<file path="src/rtl/ctrl_decode_stage_pkg.sv">
// Shared RV32 control definitions: opcodes, mux encodings, the registered
// control word layout and the decode-stage FSM states.
package ctrl_decode_stage_pkg;

    localparam logic [6:0] OP_LUI    = 7'b0110111;
    localparam logic [6:0] OP_AUIPC  = 7'b0010111;
    localparam logic [6:0] OP_JAL    = 7'b1101111;
    localparam logic [6:0] OP_JALR   = 7'b1100111;
    localparam logic [6:0] OP_BRANCH = 7'b1100011;
    localparam logic [6:0] OP_LOAD   = 7'b0000011;
    localparam logic [6:0] OP_STORE  = 7'b0100011;
    localparam logic [6:0] OP_IMM    = 7'b0010011;
    localparam logic [6:0] OP_REG    = 7'b0110011;
    localparam logic [6:0] OP_SWITCH = 7'b1111111;

    localparam logic [6:0] FUN7_MEXT = 7'b0000001;

    // Write-back result source
    localparam logic [1:0] RES_NONE = 2'd0;
    localparam logic [1:0] RES_IMM  = 2'd1;
    localparam logic [1:0] RES_ALU  = 2'd2;
    localparam logic [1:0] RES_LINK = 2'd3;

    // Immediate / wiring format selector
    localparam logic [2:0] WIRE_REG   = 3'd0;
    localparam logic [2:0] WIRE_JAL   = 3'd1;
    localparam logic [2:0] WIRE_STORE = 3'd2;
    localparam logic [2:0] WIRE_UPPER = 3'd3;
    localparam logic [2:0] WIRE_IMM   = 3'd4;

    typedef enum logic [1:0] {
        RUN,
        SW_REQ,
        SW_DONE
    } state_t;

    typedef struct packed {
        logic       d_mem_r;
        logic       d_mem_w;
        logic       jump;
        logic       branch;
        logic       wrten_reg;
        logic       mux_complmnt;
        logic       mux_d_mem;
        logic [1:0] mux_result;
        logic       mux_inp_2;
        logic       mux_inp_1;
        logic [2:0] mux_wire_module;
        logic [3:0] alu_op;
        logic       switch_cache_w;
        logic       illegal;
    } ctrl_word_t;

    localparam ctrl_word_t CTRL_SWITCH = '{switch_cache_w: 1'b1, default: '0};

endpackage

</file>
<file path="src/rtl/ctrl_decode_comb.sv">
// Pure combinational opcode decode into a control word; the switch opcode
// is flagged separately and decodes to an all-zero, legal word.
module ctrl_decode_comb
    import ctrl_decode_stage_pkg::*;
#(
    parameter int ENABLE_MEXT = 0
) (
    input  logic [6:0]  opcode,
    input  logic [2:0]  fun_3,
    input  logic [6:0]  fun_7,
    output ctrl_word_t  dec_word,
    output logic        is_switch
);

    always_comb begin
        dec_word  = '0;
        is_switch = 1'b0;
        case (opcode)
            OP_LUI: begin
                dec_word.wrten_reg       = 1'b1;
                dec_word.mux_d_mem       = 1'b1;
                dec_word.mux_result      = RES_IMM;
                dec_word.mux_wire_module = WIRE_UPPER;
            end
            OP_AUIPC: begin
                dec_word.wrten_reg       = 1'b1;
                dec_word.mux_d_mem       = 1'b1;
                dec_word.mux_result      = RES_ALU;
                dec_word.mux_inp_2       = 1'b1;
                dec_word.mux_inp_1       = 1'b1;
                dec_word.mux_wire_module = WIRE_UPPER;
            end
            OP_JAL: begin
                dec_word.jump            = 1'b1;
                dec_word.wrten_reg       = 1'b1;
                dec_word.mux_d_mem       = 1'b1;
                dec_word.mux_result      = RES_LINK;
                dec_word.mux_inp_2       = 1'b1;
                dec_word.mux_inp_1       = 1'b1;
                dec_word.mux_wire_module = WIRE_JAL;
            end
            OP_JALR: begin
                dec_word.jump            = 1'b1;
                dec_word.wrten_reg       = 1'b1;
                dec_word.mux_d_mem       = 1'b1;
                dec_word.mux_result      = RES_LINK;
                dec_word.mux_inp_2       = 1'b1;
                dec_word.mux_wire_module = WIRE_IMM;
            end
            OP_BRANCH: begin
                dec_word.branch       = 1'b1;
                dec_word.mux_complmnt = 1'b1;
            end
            OP_LOAD: begin
                dec_word.d_mem_r         = 1'b1;
                dec_word.wrten_reg       = 1'b1;
                dec_word.mux_result      = RES_ALU;
                dec_word.mux_inp_2       = 1'b1;
                dec_word.mux_wire_module = WIRE_IMM;
            end
            OP_STORE: begin
                dec_word.d_mem_w         = 1'b1;
                dec_word.mux_result      = RES_ALU;
                dec_word.mux_inp_2       = 1'b1;
                dec_word.mux_wire_module = WIRE_STORE;
            end
            OP_IMM: begin
                dec_word.wrten_reg       = 1'b1;
                dec_word.mux_d_mem       = 1'b1;
                dec_word.mux_result      = RES_ALU;
                dec_word.mux_inp_2       = 1'b1;
                dec_word.mux_wire_module = WIRE_IMM;
                dec_word.alu_op          = {1'b0, fun_3};
            end
            OP_REG: begin
                dec_word.wrten_reg    = 1'b1;
                dec_word.mux_d_mem    = 1'b1;
                dec_word.mux_result   = RES_ALU;
                dec_word.mux_complmnt = fun_7[5];
                dec_word.alu_op       = {1'b0, fun_3};
                // Multiply/divide group uses the extra alu_op bit, never complement
                if (ENABLE_MEXT != 0 && fun_7 == FUN7_MEXT) begin
                    dec_word.mux_complmnt = 1'b0;
                    dec_word.alu_op       = {1'b1, fun_3};
                end
            end
            OP_SWITCH: is_switch = 1'b1;
            default:   dec_word.illegal = 1'b1;
        endcase
    end

endmodule

</file>
<file path="src/rtl/ctrl_decode_stage.sv">
// Decode stage: valid/ready handshake around the opcode decoder, plus a
// small FSM that issues a cache-switch request with an ack timeout.
module ctrl_decode_stage
    import ctrl_decode_stage_pkg::*;
#(
    parameter  int ENABLE_MEXT = 0,
    parameter  int SW_ID_W     = 2,
    parameter  int SW_TIMEOUT  = 64,
    localparam int ALU_OP_W    = (ENABLE_MEXT != 0) ? 4 : 3
) (
    input  logic                clk,
    input  logic                rst_n,
    input  logic                in_valid,
    output logic                in_ready,
    input  logic [31:0]         instr,
    input  logic                flush,
    output logic                out_valid,
    input  logic                out_ready,
    output logic                d_mem_r,
    output logic                d_mem_w,
    output logic                jump,
    output logic                branch,
    output logic                wrten_reg,
    output logic                mux_complmnt,
    output logic                mux_d_mem,
    output logic                mux_inp_2,
    output logic                mux_inp_1,
    output logic                switch_cache_w,
    output logic                illegal,
    output logic [1:0]          mux_result,
    output logic [2:0]          mux_wire_module,
    output logic [ALU_OP_W-1:0] alu_op,
    output logic                cache_sw_req,
    output logic [SW_ID_W-1:0]  cache_sw_id,
    input  logic                cache_sw_ack,
    output logic                sw_error
);

    localparam int CNT_W = $clog2(SW_TIMEOUT + 1);

    state_t             state_reg;
    ctrl_word_t         ctrl_reg;
    ctrl_word_t         dec_word;
    logic               is_switch;
    logic               out_valid_reg;
    logic               sw_req_reg;
    logic               sw_error_reg;
    logic [SW_ID_W-1:0] sw_id_reg;
    logic [SW_ID_W-1:0] sw_id_next;
    logic [CNT_W-1:0]   cnt_reg;
    logic               accept;
    logic               unused_bits;

    ctrl_decode_comb #(
        .ENABLE_MEXT (ENABLE_MEXT)
    ) u_decode (
        .opcode    (instr[6:0]),
        .fun_3     (instr[14:12]),
        .fun_7     (instr[31:25]),
        .dec_word  (dec_word),
        .is_switch (is_switch)
    );

    for (genvar gi = 0; gi < SW_ID_W; gi++) begin : g_sw_id
        assign sw_id_next[gi] = instr[7 + gi];
    end

    assign in_ready = (state_reg == RUN) && !flush && (!out_valid_reg || out_ready);
    assign accept   = in_valid && in_ready;

    always_ff @(posedge clk or negedge rst_n) begin
        if (!rst_n) begin
            state_reg     <= RUN;
            ctrl_reg      <= '0;
            out_valid_reg <= 1'b0;
            sw_req_reg    <= 1'b0;
            sw_error_reg  <= 1'b0;
            sw_id_reg     <= '0;
            cnt_reg       <= '0;
        end else if (flush) begin
            state_reg     <= RUN;
            out_valid_reg <= 1'b0;
            sw_req_reg    <= 1'b0;
            cnt_reg       <= '0;
        end else begin
            case (state_reg)
                RUN: begin
                    if (out_valid_reg && out_ready)
                        out_valid_reg <= 1'b0;
                    if (accept) begin
                        if (is_switch) begin
                            sw_id_reg  <= sw_id_next;
                            cnt_reg    <= CNT_W'(SW_TIMEOUT);
                            sw_req_reg <= 1'b1;
                            state_reg  <= SW_REQ;
                        end else begin
                            ctrl_reg      <= dec_word;
                            out_valid_reg <= 1'b1;
                        end
                    end
                end
                SW_REQ: begin
                    if (out_valid_reg && out_ready)
                        out_valid_reg <= 1'b0;
                    // Ack wins over a timeout landing in the same cycle
                    if (cache_sw_ack) begin
                        sw_req_reg <= 1'b0;
                        cnt_reg    <= '0;
                        state_reg  <= SW_DONE;
                    end else if (cnt_reg <= CNT_W'(1)) begin
                        sw_req_reg   <= 1'b0;
                        sw_error_reg <= 1'b1;
                        cnt_reg      <= '0;
                        state_reg    <= RUN;
                    end else begin
                        cnt_reg <= cnt_reg - CNT_W'(1);
                    end
                end
                SW_DONE: begin
                    if (!out_valid_reg || out_ready) begin
                        ctrl_reg      <= CTRL_SWITCH;
                        out_valid_reg <= 1'b1;
                        state_reg     <= RUN;
                    end
                end
                default: state_reg <= RUN;
            endcase
        end
    end

    assign out_valid       = out_valid_reg;
    assign cache_sw_req    = sw_req_reg;
    assign cache_sw_id     = sw_id_reg;
    assign sw_error        = sw_error_reg;
    assign d_mem_r         = ctrl_reg.d_mem_r;
    assign d_mem_w         = ctrl_reg.d_mem_w;
    assign jump            = ctrl_reg.jump;
    assign branch          = ctrl_reg.branch;
    assign wrten_reg       = ctrl_reg.wrten_reg;
    assign mux_complmnt    = ctrl_reg.mux_complmnt;
    assign mux_d_mem       = ctrl_reg.mux_d_mem;
    assign mux_result      = ctrl_reg.mux_result;
    assign mux_inp_2       = ctrl_reg.mux_inp_2;
    assign mux_inp_1       = ctrl_reg.mux_inp_1;
    assign mux_wire_module = ctrl_reg.mux_wire_module;
    assign alu_op          = ctrl_reg.alu_op[ALU_OP_W-1:0];
    assign switch_cache_w  = ctrl_reg.switch_cache_w;
    assign illegal         = ctrl_reg.illegal;

    // Instruction fields outside the decoded ranges are intentionally ignored
    assign unused_bits = ^{instr, ctrl_reg.alu_op, dec_word.alu_op};

endmodule

</file>
<file path="config.mk">
export PLATFORM = ihp-sg13g2
export DESIGN_NAME = ctrl_decode_stage
export DESIGN_NICKNAME = d
export VERILOG_FILES = /design/src/rtl/ctrl_decode_stage_pkg.sv /design/src/rtl/ctrl_decode_comb.sv /design/src/rtl/ctrl_decode_stage.sv
export SDC_FILE = /design/constraint.sdc
export NUM_CORES = 1
export LEC_CHECK = 0
export BUFFER_PORTS_ARGS = -buffer_cell sg13g2_buf_2
export CAP_MARGIN = 10
export CORE_ASPECT_RATIO = 1.25
export CORE_MARGIN = 20
export CORE_UTILIZATION = 55
export DETAILED_ROUTE_END_ITERATION = 8
export GPL_ROUTABILITY_DRIVEN = 0
export PLACE_DENSITY = 0.84
export REMOVE_ABC_BUFFERS = 1
export SETUP_SLACK_MARGIN = 0.2
export SYNTH_ARGS = -nofsm -noshare
export SYNTH_HDL_FRONTEND = slang
export SYNTH_HIERARCHICAL = 1
export SYNTH_SLANG_ARGS = --single-unit
</file>
<file path="constraint.sdc">
create_clock -name clk -period 2.7 [get_ports clk]
set_clock_uncertainty 0.1 [all_clocks]
set_input_delay 0.135 -clock clk [delete_from_list [all_inputs] [get_ports clk]]
set_output_delay 0.135 -clock clk [all_outputs]
set_load 0.05 [all_outputs]
</file>
<file path="ihp-sg13g2_excerpts/config.mk">
# From ihp-sg13g2/config.mk (excerpt)
# The design's config.mk overrides what is set with ?=.
export DONT_USE_CELLS += \
sg13g2_lgcp_1 \
sg13g2_sighold \
sg13g2_slgcp_1 \
sg13g2_dfrbp_2
export MIN_ROUTING_LAYER    ?= Metal2
export MAX_ROUTING_LAYER    ?= Metal5
</file>
<file path="ihp-sg13g2_excerpts/tech.lef">
# From ihp-sg13g2/lef/sg13g2_tech.lef (excerpt)
LAYER Metal2
  TYPE ROUTING ;
  DIRECTION VERTICAL ;
  PITCH 0.48 ;
  WIDTH 0.20 ;
END Metal2
LAYER Metal3
  TYPE ROUTING ;
  DIRECTION HORIZONTAL ;
  PITCH 0.42 ;
  WIDTH 0.20 ;
END Metal3
LAYER Metal4
  TYPE ROUTING ;
  DIRECTION VERTICAL ;
  PITCH 0.48 ;
  WIDTH 0.20 ;
END Metal4
LAYER Metal5
  TYPE ROUTING ;
  DIRECTION HORIZONTAL ;
  PITCH 0.42 ;
  WIDTH 0.20 ;
END Metal5
# From ihp-sg13g2/lef/sg13g2_stdcell.lef (excerpt)
SITE CoreSite
  CLASS CORE ;
  SIZE 0.48 BY 3.78 ;
END CoreSite
</file>
<file path="ihp-sg13g2_excerpts/setRC.tcl">
# From ihp-sg13g2/setRC.tcl (excerpt)
# Resistance in kohm and capacitance in pF, per um of wire. Final timing uses extracted values instead.
set_layer_rc -layer Metal2 -resistance 2.53519E-03 -capacitance 1.69121E-04
set_layer_rc -layer Metal3 -resistance 1.54329E-03 -capacitance 1.82832E-04
set_layer_rc -layer Metal4 -resistance 6.31424E-04 -capacitance 1.66454E-04
set_layer_rc -layer Metal5 -resistance 6.84051E-04 -capacitance 8.57431E-05
set_wire_rc -signal -resistance 2.07259E-03 -capacitance 1.73072E-04
set_wire_rc -clock -resistance 2.48603E-03 -capacitance 1.44812E-04
</file>
<file path="ihp-sg13g2_excerpts/cells.lib">
/* Excerpt of the cell library that the flow read, with its values unchanged. It holds, for a
   selection of cell families, the type with the most instances after synthesis of the first run. It
   also covers part of the worst setup path after synthesis of the first run. Delay tables are given
   for some arcs of that path, cut to the rows and columns near its slews and loads. Where several
   tables fit an arc's edges, the slowest sets its delay; tables that set no delay on this path are
   left out. Other cells, attributes and tables are omitted. */
/* ihp-sg13g2/lib/sg13g2_stdcell_typ_1p20V_25C.lib */
library (sg13g2_stdcell_typ_1p20V_25C) {
  delay_model : table_lookup;
  capacitive_load_unit (1,pf);
  leakage_power_unit : "1pW";
  time_unit : "1ns";
  voltage_unit : "1V";
  nom_temperature : 25;
  nom_voltage : 1.2;
  operating_conditions (sg13g2_stdcell_typ_1p20V_25C) {
    process : 1;
    temperature : 25;
    voltage : 1.2;
  }
  lu_table_template (TIMING_DELAY_7x7ds1) {
    variable_1 : input_net_transition;
    variable_2 : total_output_net_capacitance;
  }
  cell (sg13g2_a21o_1) {
    area : 12.7008;
    cell_leakage_power : 158.296;
    pin (X) {
      direction : "output";
      function : "((A1*A2)+B1)";
    }
    pin (A1) {
      direction : "input";
      capacitance : 0.00271758;
    }
    pin (A2) {
      direction : "input";
      capacitance : 0.00280734;
    }
    pin (B1) {
      direction : "input";
      capacitance : 0.00263163;
    }
  }
  cell (sg13g2_dfrbpq_1) {
    area : 48.9888;
    cell_leakage_power : 510.516;
    pin (Q) {
      direction : "output";
      function : "IQ";
      timing () {
        related_pin : "CLK";
        timing_sense : non_unate;
        timing_type : rising_edge;
        cell_fall (TIMING_DELAY_7x7ds1) {
          index_1 ("0.0186, 0.0966");
          index_2 ("0.039, 0.0648, 0.108");
          values ( \
            "0.243731, 0.300859, 0.396453", \
            "0.281603, 0.338701, 0.434144" \
          );
        }
      }
    }
    pin (CLK) {
      direction : "input";
      capacitance : 0.00276968;
    }
    pin (D) {
      direction : "input";
      capacitance : 0.00141962;
    }
    pin (RESET_B) {
      direction : "input";
      capacitance : 0.00508666;
    }
    ff (IQ,IQN) {
      clear : "RESET_B'";
      clocked_on : "CLK";
      next_state : "D";
    }
  }
  cell (sg13g2_mux2_1) {
    area : 18.144;
    pin (X) {
      direction : "output";
      function : "(!S*A0)+(S*A1)";
      timing () {
        related_pin : "S";
        timing_sense : negative_unate;
        timing_type : combinational;
        when : "(A0 * !A1)";
        cell_rise (TIMING_DELAY_7x7ds1) {
          index_1 ("0.174, 0.3294, 0.6408");
          index_2 ("0.001, 0.0234");
          values ( \
            "0.169573, 0.238893", \
            "0.198968, 0.268352", \
            "0.239616, 0.309238" \
          );
        }
      }
    }
    pin (A0) {
      direction : "input";
      capacitance : 0.00278055;
    }
    pin (A1) {
      direction : "input";
      capacitance : 0.00288461;
    }
    pin (S) {
      direction : "input";
      capacitance : 0.00505031;
    }
  }
  cell (sg13g2_nand3_1) {
    area : 9.072;
    pin (Y) {
      direction : "output";
      function : "!(A*B*C)";
      timing () {
        related_pin : "C";
        timing_sense : negative_unate;
        timing_type : combinational;
        cell_fall (TIMING_DELAY_7x7ds1) {
          index_1 ("0.3294, 0.6408, 1.263");
          index_2 ("0.001, 0.0234, 0.039");
          values ( \
            "0.123249, 0.295429, 0.395541", \
            "0.153729, 0.37037, 0.482429", \
            "0.191117, 0.4857, 0.621321" \
          );
        }
      }
    }
    pin (A) {
      direction : "input";
      capacitance : 0.00287977;
    }
    pin (B) {
      direction : "input";
      capacitance : 0.00300949;
    }
    pin (C) {
      direction : "input";
      capacitance : 0.00297917;
    }
  }
  cell (sg13g2_nor2b_1) {
    area : 9.072;
    cell_leakage_power : 130.258;
    pin (Y) {
      direction : "output";
      function : "!(A+!B_N)";
    }
    pin (A) {
      direction : "input";
      capacitance : 0.00292348;
    }
    pin (B_N) {
      direction : "input";
      capacitance : 0.00226593;
    }
  }
  cell (sg13g2_nor2b_2) {
    area : 12.7008;
    pin (Y) {
      direction : "output";
      function : "!(A+!B_N)";
      timing () {
        related_pin : "B_N";
        timing_sense : positive_unate;
        timing_type : combinational;
        cell_fall (TIMING_DELAY_7x7ds1) {
          index_1 ("0.0966, 0.174, 0.3294");
          index_2 ("0.001, 0.0468");
          values ( \
            "0.10684, 0.167617", \
            "0.131482, 0.193655", \
            "0.167015, 0.232196" \
          );
        }
      }
    }
    pin (A) {
      direction : "input";
      capacitance : 0.00567165;
    }
    pin (B_N) {
      direction : "input";
      capacitance : 0.00268047;
    }
  }
  cell (sg13g2_nor3_2) {
    area : 16.3296;
    pin (Y) {
      direction : "output";
      function : "!(A+B+C)";
      timing () {
        related_pin : "B";
        timing_sense : negative_unate;
        timing_type : combinational;
        cell_rise (TIMING_DELAY_7x7ds1) {
          index_1 ("0.0186, 0.0966");
          index_2 ("0.001, 0.0468, 0.078");
          values ( \
            "0.0646975, 0.269395, 0.406645", \
            "0.0892436, 0.298488, 0.43628" \
          );
        }
      }
    }
    pin (A) {
      direction : "input";
      capacitance : 0.00575969;
    }
    pin (B) {
      direction : "input";
      capacitance : 0.0057518;
    }
    pin (C) {
      direction : "input";
      capacitance : 0.00557185;
    }
  }
}
</file>
# --- The excerpt's cells in the synthesized netlist of the first run ---
synth_cells_by_type:
  columns: ["cell_type", "count", "total_area_um2"]
  rows:
  - ["dfrbpq_1", 33, 1616.6]
  - ["nor2b_1", 21, 190.5]
  - ["a21o_1", 19, 241.3]
  - ["nand3_1", 17, 154.2]
  - ["mux2_1", 2, 36.3]
  - ["nor2b_2", 2, 25.4]
  - ["nor3_2", 1, 16.3]
  - ["types not in the excerpt (26)", 106, 957.9]
  - ["all cells", 201, 3238.6]

# --- Slew, load and delay along the worst setup path after synthesis of the first run ---
# OpenSTA, ideal clock, no wires.
synth_path_start:
  kind: "reg-to-reg"
  launch_clk_at_ns: 0.0000
synth_path_arcs:
  columns: ["cell_type", "pins", "edge_in_out", "input_slew_ns", "load_cap_pF", "arc_delay_ns", "out_arrival_ns"]
  rows:
  - ["dfrbpq_1", "CLK to Q", "rise to fall", 0.0000, 0.0584, 0.2777, 0.2777]
  - ["nor2b_2", "B_N to Y", "fall to fall", 0.1830, 0.0200, 0.1593, 0.4370]
  - ["nor3_2", "B to Y", "fall to rise", 0.0522, 0.0531, 0.3097, 0.7467]
  - ["nand3_1", "C to Y", "rise to fall", 0.3599, 0.0191, 0.2688, 1.0156]
  - ["mux2_1", "S to X", "fall to rise", 0.2057, 0.0014, 0.1768, 1.1924]
synth_capture:
  arrival_time_ns: 1.1924
  required_time_ns: 2.4792
  path_slack_ns: 1.2868

==> results of run 1 <==
-- worst min-delay path: stages --
cell     delay (ns)
buf_2          0.06
a22oi_1        0.07
nor2_1         0.04
-- power by group through the flow --
| stage | registers [uW] | clock network (uW) | logic (uW) |
|---|---|---|---|
| after floorplan | 708 | 0 | 34.7 |
| after global placement | 688 | 0 | 96.6 |
| after detailed placement | 689 | 0 | 97.8 |
| after CTS | 681 | 253 | 98.9 |
| after global routing | 681 | 273 | 107 |
| final | 681 | 247 | 99.1 |
-- layer usage --
layer	GRT usage (%)	wire length, um	up-vias
Metal2	18.29	3497	672
Metal3	8.195	2269	35
Metal4	0	194	2
Metal1	-	-	837
Metal5	0	4	-
-- per-stage QoR --
stage / total power (uW) / cells
global route: 1061 / 265
CTS: 1033 / 264
floorplan: 743.2 / 191
finish: 1026 / 265
global placement: 784.6 / 247
detailed placement: 786.4 / 247
-- final cells by class --
type                            count  area (um^2)  area share, %
Inverter                           11        59.88          1.567
Timing Repair Buffer               58        517.1          13.53
Multi-Input combinational cell    146         1452          37.99
Tie cell                            1        7.258         0.1899
Clock inverter                      7        38.10         0.9972
Clock buffer                        9        130.6          3.419
Sequential cell                    33         1617          42.31
-- path summary, 6_finish.rpt --
check	from	end	slack [ns]	depth (start not counted)
setup / recovery	flush	illegal$_DFFE_PN0P_	1.23	7
hold / removal	cache_sw_ack	state_reg[1]$_DFFE_PN0P_	0.02	3
setup reg to reg	state_reg[1]$_DFFE_PN0P_	illegal$_DFFE_PN0P_	1.32	5
hold reg to reg	sw_error$_DFFE_PN0P_	sw_error$_DFFE_PN0P_	0.19	1
max in group asynchronous	rst_n	cnt_reg[1]$_DFFE_PN0P_	1.91	3
min in group asynchronous	rst_n	alu_op[0]$_DFFE_PN0P_	0.05	1
-- timing repair --
action	CTS	global route
hold buffers	1	1
gates resized for setup	0	0
endpoints found under the hold margin	2	1
==> impl_metrics.ini, run 1 <==
[sta]
rsz0062_at_grt = false
drv_fanout = 0
worst_pin_slew_ns = 0.4463
fin_crit_ns = 1.472
finalHoldViolations = 0
whs_ns = 0.01856
finalMaxSlewViolations = 0
slew_headroom_pct = 82.20
max_freq_mhz = 679.1
tns_ns = 0
worst_slack_ns = 1.228
post-route-period-util_pct = 54.54
final-setup-viol-count = 0

[final_layout]
largest_reg_flops = 7
antenna_cells = 0
final_area_um2 = 3821
final_util_pct = 70.62
drive_gt1_share_pct = 22.26
syn2layout_area_growth_pct = 18.25
nets = 298
n_fill_cell = 268
layout_commonest_cell = buf_2
layout_common_cells = 43 x buf_2, 33 x dfrbpq_1, 21 x nor2b_1

[die]
ios = 63
taps = 0
die_w_um = 108.6
die_h_um = 125.7
die-area_um2 = 13650
start_util_pct = 59.73
row_count = 21
coreArea_um2 = 5411

[routing]
drtAntennaViolNets = 0
drc = 0
first_iter_violations = 98
dr.pass1.iters = 4
routed_wl_um = 5965
vias = 1546
routedWlPerCell_um = 22.51
vias_per_cell = 5.834

[critical_path]
slowest_stage = dlygate4sd3_1
worst-path-buf-inv = 3
critPathMaxFanout = 7
crit_path_cell_trace = dlygate4sd3_1 > buf_2 > or2_1 > a221oi_1 > buf_1 > nor2b_1 > a21o_1
critPathTopFamily = buffers and inverters
end_kind = flop
cp_slowest_stage_delay_ns = 0.37
cp_data_arrival_time_ns = 1.48
critPathRequiredTime_ns = 2.71
cp-start-kind = primary input
crit_type = in2reg

[placement]
hpwl_um = 4732
dpl_worst_slack_ns = 1.096
placed_area_um2 = 3620
io_buffers = 43

[power]
power_density_nw_per_um2 = 268.6
p_int_uw = 841.3
pwr-share-clk_pct = 24.0
ir_drop_mv = 2.406
p_sw_uw = 184.9
pwr-share-seq_pct = 66.3
sw_frac_of_total_pct = 18.02
combinationalPowerShare_pct = 9.7
cellLeakagePower_uw = 0.1190

[global_route]
grt_pass1_wl_um = 9259
grt_usage_pct = 6.245
grt_max_degree = 9
grt_pass1_vias = 1488
antenna_found_initial = 0
overflow = 0

[synthesis]
syn_inst = 200
ys.warnings.count = 4
syn_area_per_cell_um2 = 16.16
netlist_area_um2 = 3231

[outcome]
status = finished clean

[clocking]
numCtsBuffers = 9
cts_setup_buffers = 0
clock_sinks = 33
clk_pin_slew_worst_paths_ns = 0.04
cts_max_level = 3
root_buffer = buf_4
cts_tree = done
clk_latency_ns = 0.22
clock_tree.buffer_depth = 2

[job]
cap_violations = 0

[worst_hold_path]
hp-class = in2reg
(Power assumes the default switching activity.)
==> run 2, diff against run 1 <==
Settings changed: CORE_UTILIZATION 55 to 52, PLACE_DENSITY 0.84 to 0.8.
Clock period 2.7 ns to 1.4 ns, I/O delays scaled along.
==> impl_metrics.ini, run 2 (synthesis results as in run 1) <==
[critical_path]
critPathRequiredTime_ns = 1.41
end_kind = flop
crit_type = reg2reg
crit_path_cell_trace = nor2b_2 > a22oi_1 > nor2_1 > dlygate4sd3_1
critPathTopFamily = buffers and inverters
critPathMaxFanout = 5
slowest_stage = dlygate4sd3_1
cp_data_arrival_time_ns = 1.15
cp_slowest_stage_delay_ns = 0.37
worst-path-buf-inv = 1
cp-start-kind = flop

[power]
power_density_nw_per_um2 = 499.4
sw_frac_of_total_pct = 18.17
p_sw_uw = 363.2
cellLeakagePower_uw = 0.1350
pwr-share-clk_pct = 24.0
combinationalPowerShare_pct = 10.4
p_int_uw = 1636
ir_drop_mv = 11.76
pwr-share-seq_pct = 65.7

[sta]
slew_headroom_pct = 87.09
whs_ns = 0.01942
drv_fanout = 0
tns_ns = 0
post-route-period-util_pct = 81.56
max_freq_mhz = 875.8
finalMaxSlewViolations = 0
finalHoldViolations = 0
worst_pin_slew_ns = 0.3238
final-setup-viol-count = 0
worst_slack_ns = 0.2582
fin_crit_ns = 1.142
rsz0062_at_grt = false

[final_layout]
layout_commonest_cell = buf_2
syn2layout_area_growth_pct = 23.86
antenna_cells = 0
n_fill_cell = 301
drive_gt1_share_pct = 23.57
nets = 313
largest_reg_flops = 7
layout_common_cells = 47 x buf_2, 32 x dfrbpq_1, 21 x nor2b_1

[job]
cap_violations = 0

[clocking]
cts_tree = done
clk_latency_ns = 0.22
root_buffer = buf_4
clock_sinks = 33
clk_pin_slew_worst_paths_ns = 0.04
numCtsBuffers = 9
cts_max_level = 3
clock_tree.buffer_depth = 2

[global_route]
grt_max_degree = 9
antenna_found_initial = 0
grt_pass1_wl_um = 10040
overflow = 0
grt_usage_pct = 6.538
grt_pass1_vias = 1630

[routing]
drc = 0
vias_per_cell = 5.807
dr.pass1.iters = 4
routed_wl_um = 6387
routedWlPerCell_um = 22.81
vias = 1626
drtAntennaViolNets = 0
first_iter_violations = 89

[placement]
io_buffers = 43
dpl_worst_slack_ns = 0.07642
hpwl_um = 4845

[worst_hold_path]
hp-class = in2reg

[die]
row_count = 22
die_w_um = 110.5
taps = 0
die_h_um = 128.1
start_util_pct = 55.45
coreArea_um2 = 5828
die-area_um2 = 14160
ios = 63

[outcome]
status = finished clean
## run 2: cell count changes in the layout (fill, tap and decap cells not counted), sizes merged
cell,change
dlygate4sd3,+6
buf,+9
## run 2: worst min-delay path, delay by kind of cell
family / cells / cell delay [ns]
AOI/OAI and AO/OA: 2 / 0.13
buffers and inverters: 1 / 0.06
and+or+nand+nor: 1 / 0.05
## run 2: worst paths after layout
path | slack, ns | depth (start not counted) | to | start
worst min register to register | 0.19 | 1 | sw_error$_DFFE_PN0P_ | sw_error$_DFFE_PN0P_
max in group asynchronous | 0.48 | 4 | alu_op[0]$_DFFE_PN0P_ | rst_n
worst min-delay path | 0.02 | 4 | cnt_reg[6]$_DFFE_PN0P_ | cache_sw_ack
min in group asynchronous | 0.35 | 2 | cnt_reg[0]$_DFFE_PN0P_ | rst_n
worst max register to register | 0.26 | 4 | state_reg[1]$_DFFE_PN0P_ | out_valid$_DFFE_PN0P_
worst max-delay path | 0.26 | 4 | state_reg[1]$_DFFE_PN0P_ | out_valid$_DFFE_PN0P_
## run 2: power groups by stage
stage          Sequential (uW)  Clock, uW  Combinational [uW]
6_report                  1310        479                 207
5_1_grt                   1310        537                 223
4_1_cts                   1310        491                 205
3_5_place_dp              1330          0                 193
3_3_place_gp              1330          0                 190
2_1_floorplan             1370          0                66.9
## run 2: cell type report
class,instances,area [um^2],area share [%]
clock buffers,9,130.6,3.264
clock inverters,7,38.10,0.9519
inverters,11,59.88,1.496
multi-input cells,146,1453,36.31
flip-flops and latches,33,1618,40.44
tie cells,1,7.258,0.1813
repair buffers,73,694.9,17.36
## run 2: per-layer routing
layer	vias up	track usage (%)	wire length, um
Metal1	874	-	-
Metal2	714	18.88	3790
Metal3	38	8.768	2392
Metal4	0	0	204
Metal5	-	0	0
## run 2: stage by stage
stage          area [um^2]  cells  total power [uW]  utilization [%]
2_1_floorplan         3135    191              1433                -
3_3_place_gp          3672    253              1517            63.01
3_5_place_dp          3672    253              1520            63.01
4_1_cts               3972    277              2008            68.15
5_1_grt               4003    280              2073            68.68
6_report              4003    280              1999            68.68
## run 2: what timing repair did
item	CTS	global route
setup buffers	0	3
setup endpoints to repair	0	19
gates resized for setup	0	3
hold buffers	8	0
endpoints found under the hold margin	11	0
==> run 3, diff against run 2 <==
Settings changed: ABC_AREA from default to 1.
Clock period 1.4 ns to 1.14 ns, I/O delays scaled along.
==> impl_metrics.ini, run 3 <==
[outcome]
status = finished, violations left
violations = setup timing

[die]
die-area_um2 = 14060
start_util_pct = 55.24
ios = 63
die_h_um = 127.7
taps = 0
coreArea_um2 = 5788
die_w_um = 110.1
row_count = 22

[critical_path]
r2r_slack_ns = -0.02
r2r-end = cache_sw_id[1]$_DFFE_PN0P_
crit_type = reg2reg
critPathMaxFanout = 3
end_kind = flop
r2r-start = state_reg[0]$_DFFE_PN0P_
critPathRequiredTime_ns = 1.15
cp-start-kind = flop
cp_data_arrival_time_ns = 1.16
worstRegToRegCells = 6

[synthesis]
ys.warnings.count = 4
syn_inst = 228
syn_area_per_cell_um2 = 14.02
netlist_area_um2 = 3197

[sta]
post-route-period-util_pct = 101.4
worst_slack_ns = -0.01602
final-setup-viol-count = 2
slew_headroom_pct = 90.24
max_freq_mhz = 865.0
fin_crit_ns = 1.156
worst_pin_slew_ns = 0.2447
finalHoldViolations = 0
finalMaxSlewViolations = 0
drv_fanout = 0
rsz0062_at_grt = true

[global_route]
overflow = 0
grt_max_degree = 9
grt_usage_pct = 6.843
grt_pass1_wl_um = 10330
grt_pass1_vias = 1650
antenna_found_initial = 0

[routing]
drc = 0
first_iter_violations = 129
vias_per_cell = 5.285
vias = 1744
routed_wl_um = 6907
dr.pass1.iters = 4
routedWlPerCell_um = 20.93
drtAntennaViolNets = 0

[clocking]
clk_pin_slew_worst_paths_ns = 0.04
clk_latency_ns = 0.22
cts_max_level = 3
cts_tree = done
clock_sinks = 33
numCtsBuffers = 9
cts_hold_buffers = 10
clock_tree.buffer_depth = 2
root_buffer = buf_4

[final_layout]
layout_common_cells = 56 x nand2_1, 49 x buf_2, 34 x nand2_2
drive_gt1_share_pct = 34.24
syn2layout_area_growth_pct = 37.12
antenna_cells = 0
largest_reg_flops = 7
final-instance-count-excl-fill = 330
n_fill_cell = 276
layout_commonest_cell = nand2_1
nets = 363

[worst_hold_path]
hp-class = in2reg
whs_path_depth = 4
min_from = flush
whs_endpoint = sw_error$_DFFE_PN0P_

[power]
ir_drop_mv = 8.139
cellLeakagePower_uw = 0.1161
power_density_nw_per_um2 = 581.9
total_power_uw = 2551

[placement]
hpwl_um = 5195
io_buffers = 43
dp.cells = 297

[job]
cap_violations = 0
==> run 3: layer usage <==
| layer | vias up | global-route usage (%) | routed length [um] | share of wire, % |
|---|---|---|---|---|
| Metal3 | 56 | 8.647 | 2292 | 33 |
| Metal4 | 2 | 0 | 236 | 3.4 |
| Metal2 | 747 | 20.50 | 4367 | 63 |
| Metal5 | - | 0 | 11 | 0.16 |
| Metal1 | 939 | - | - | - |
==> run 3: what timing repair did <==
action                                  CTS  global route
endpoints found under the setup margin   32            33
hold endpoints to repair                 12             1
pin swaps                                 3             1
gates resized for setup                   5            38
setup buffers                             5             2
==> run 3: layout make-up <==
class / count / area [um^2] / area share, %
Sequential cell: 33 / 1618 / 36.92
Multi-Input combinational cell: 167 / 1528 / 34.85
Timing Repair Buffer: 89 / 921.7 / 21.03
Inverter: 24 / 139.7 / 3.187
Clock buffer: 9 / 130.6 / 2.980
Clock inverter: 7 / 38.10 / 0.8692
Tie cell: 1 / 7.258 / 0.1656
==> run 3: where the power goes <==
part / switching (uW) / total (uW) / internal (uW)
Sequential: 20.2 / 1650 / 1630
Combinational: 198 / 327 / 129
Clock: 272 / 579 / 307
==> run 3: worst max-delay path: stages (launching register included) <==
cell and delay [ns]:
dfrbpq_1 0.19, nor3_2 0.13, buf_2 0.12, nand4_1 0.16
buf_1 0.12, buf_2 0.09, mux2_2 0.14
==> run 3: worst max path at each step <==
| stage | start | to | cells after the start |
|---|---|---|---|
| 2_1_floorplan | out_valid$_DFFE_PN0P_ | alu_op[0]$_DFFE_PN0P_ | 8 |
| 3_3_place_gp | instr[2] | mux_inp_1$_DFFE_PN0P_ | 11 |
| 3_5_place_dp | instr[2] | mux_inp_2$_DFFE_PN0P_ | 11 |
| 4_1_cts | state_reg[0]$_DFFE_PN0P_ | mux_inp_2$_DFFE_PN0P_ | 9 |
| 5_1_grt | state_reg[0]$_DFFE_PN0P_ | cnt_reg[2]$_DFFE_PN0P_ | 7 |
| 6_report | state_reg[0]$_DFFE_PN0P_ | cache_sw_id[1]$_DFFE_PN0P_ | 6 |
==> run 3: metrics by stage <==
stage	TNS, ns	setup slack (ns)	instance area (um^2)	utilization [%]	hold WS (ns)
after global routing	-0.6298	-0.05910	4384	75.74	-0.003996
after global placement	0	0.008312	3834	66.24	0.1615
after floorplan	-0.7347	-0.03258	3166	-	0.05401
after CTS	0	0.03904	4237	73.20	0.0007206
final	-0.03127	-0.01602	4384	75.74	0.01273
after detailed placement	-0.2783	-0.03282	3834	66.24	0.1607
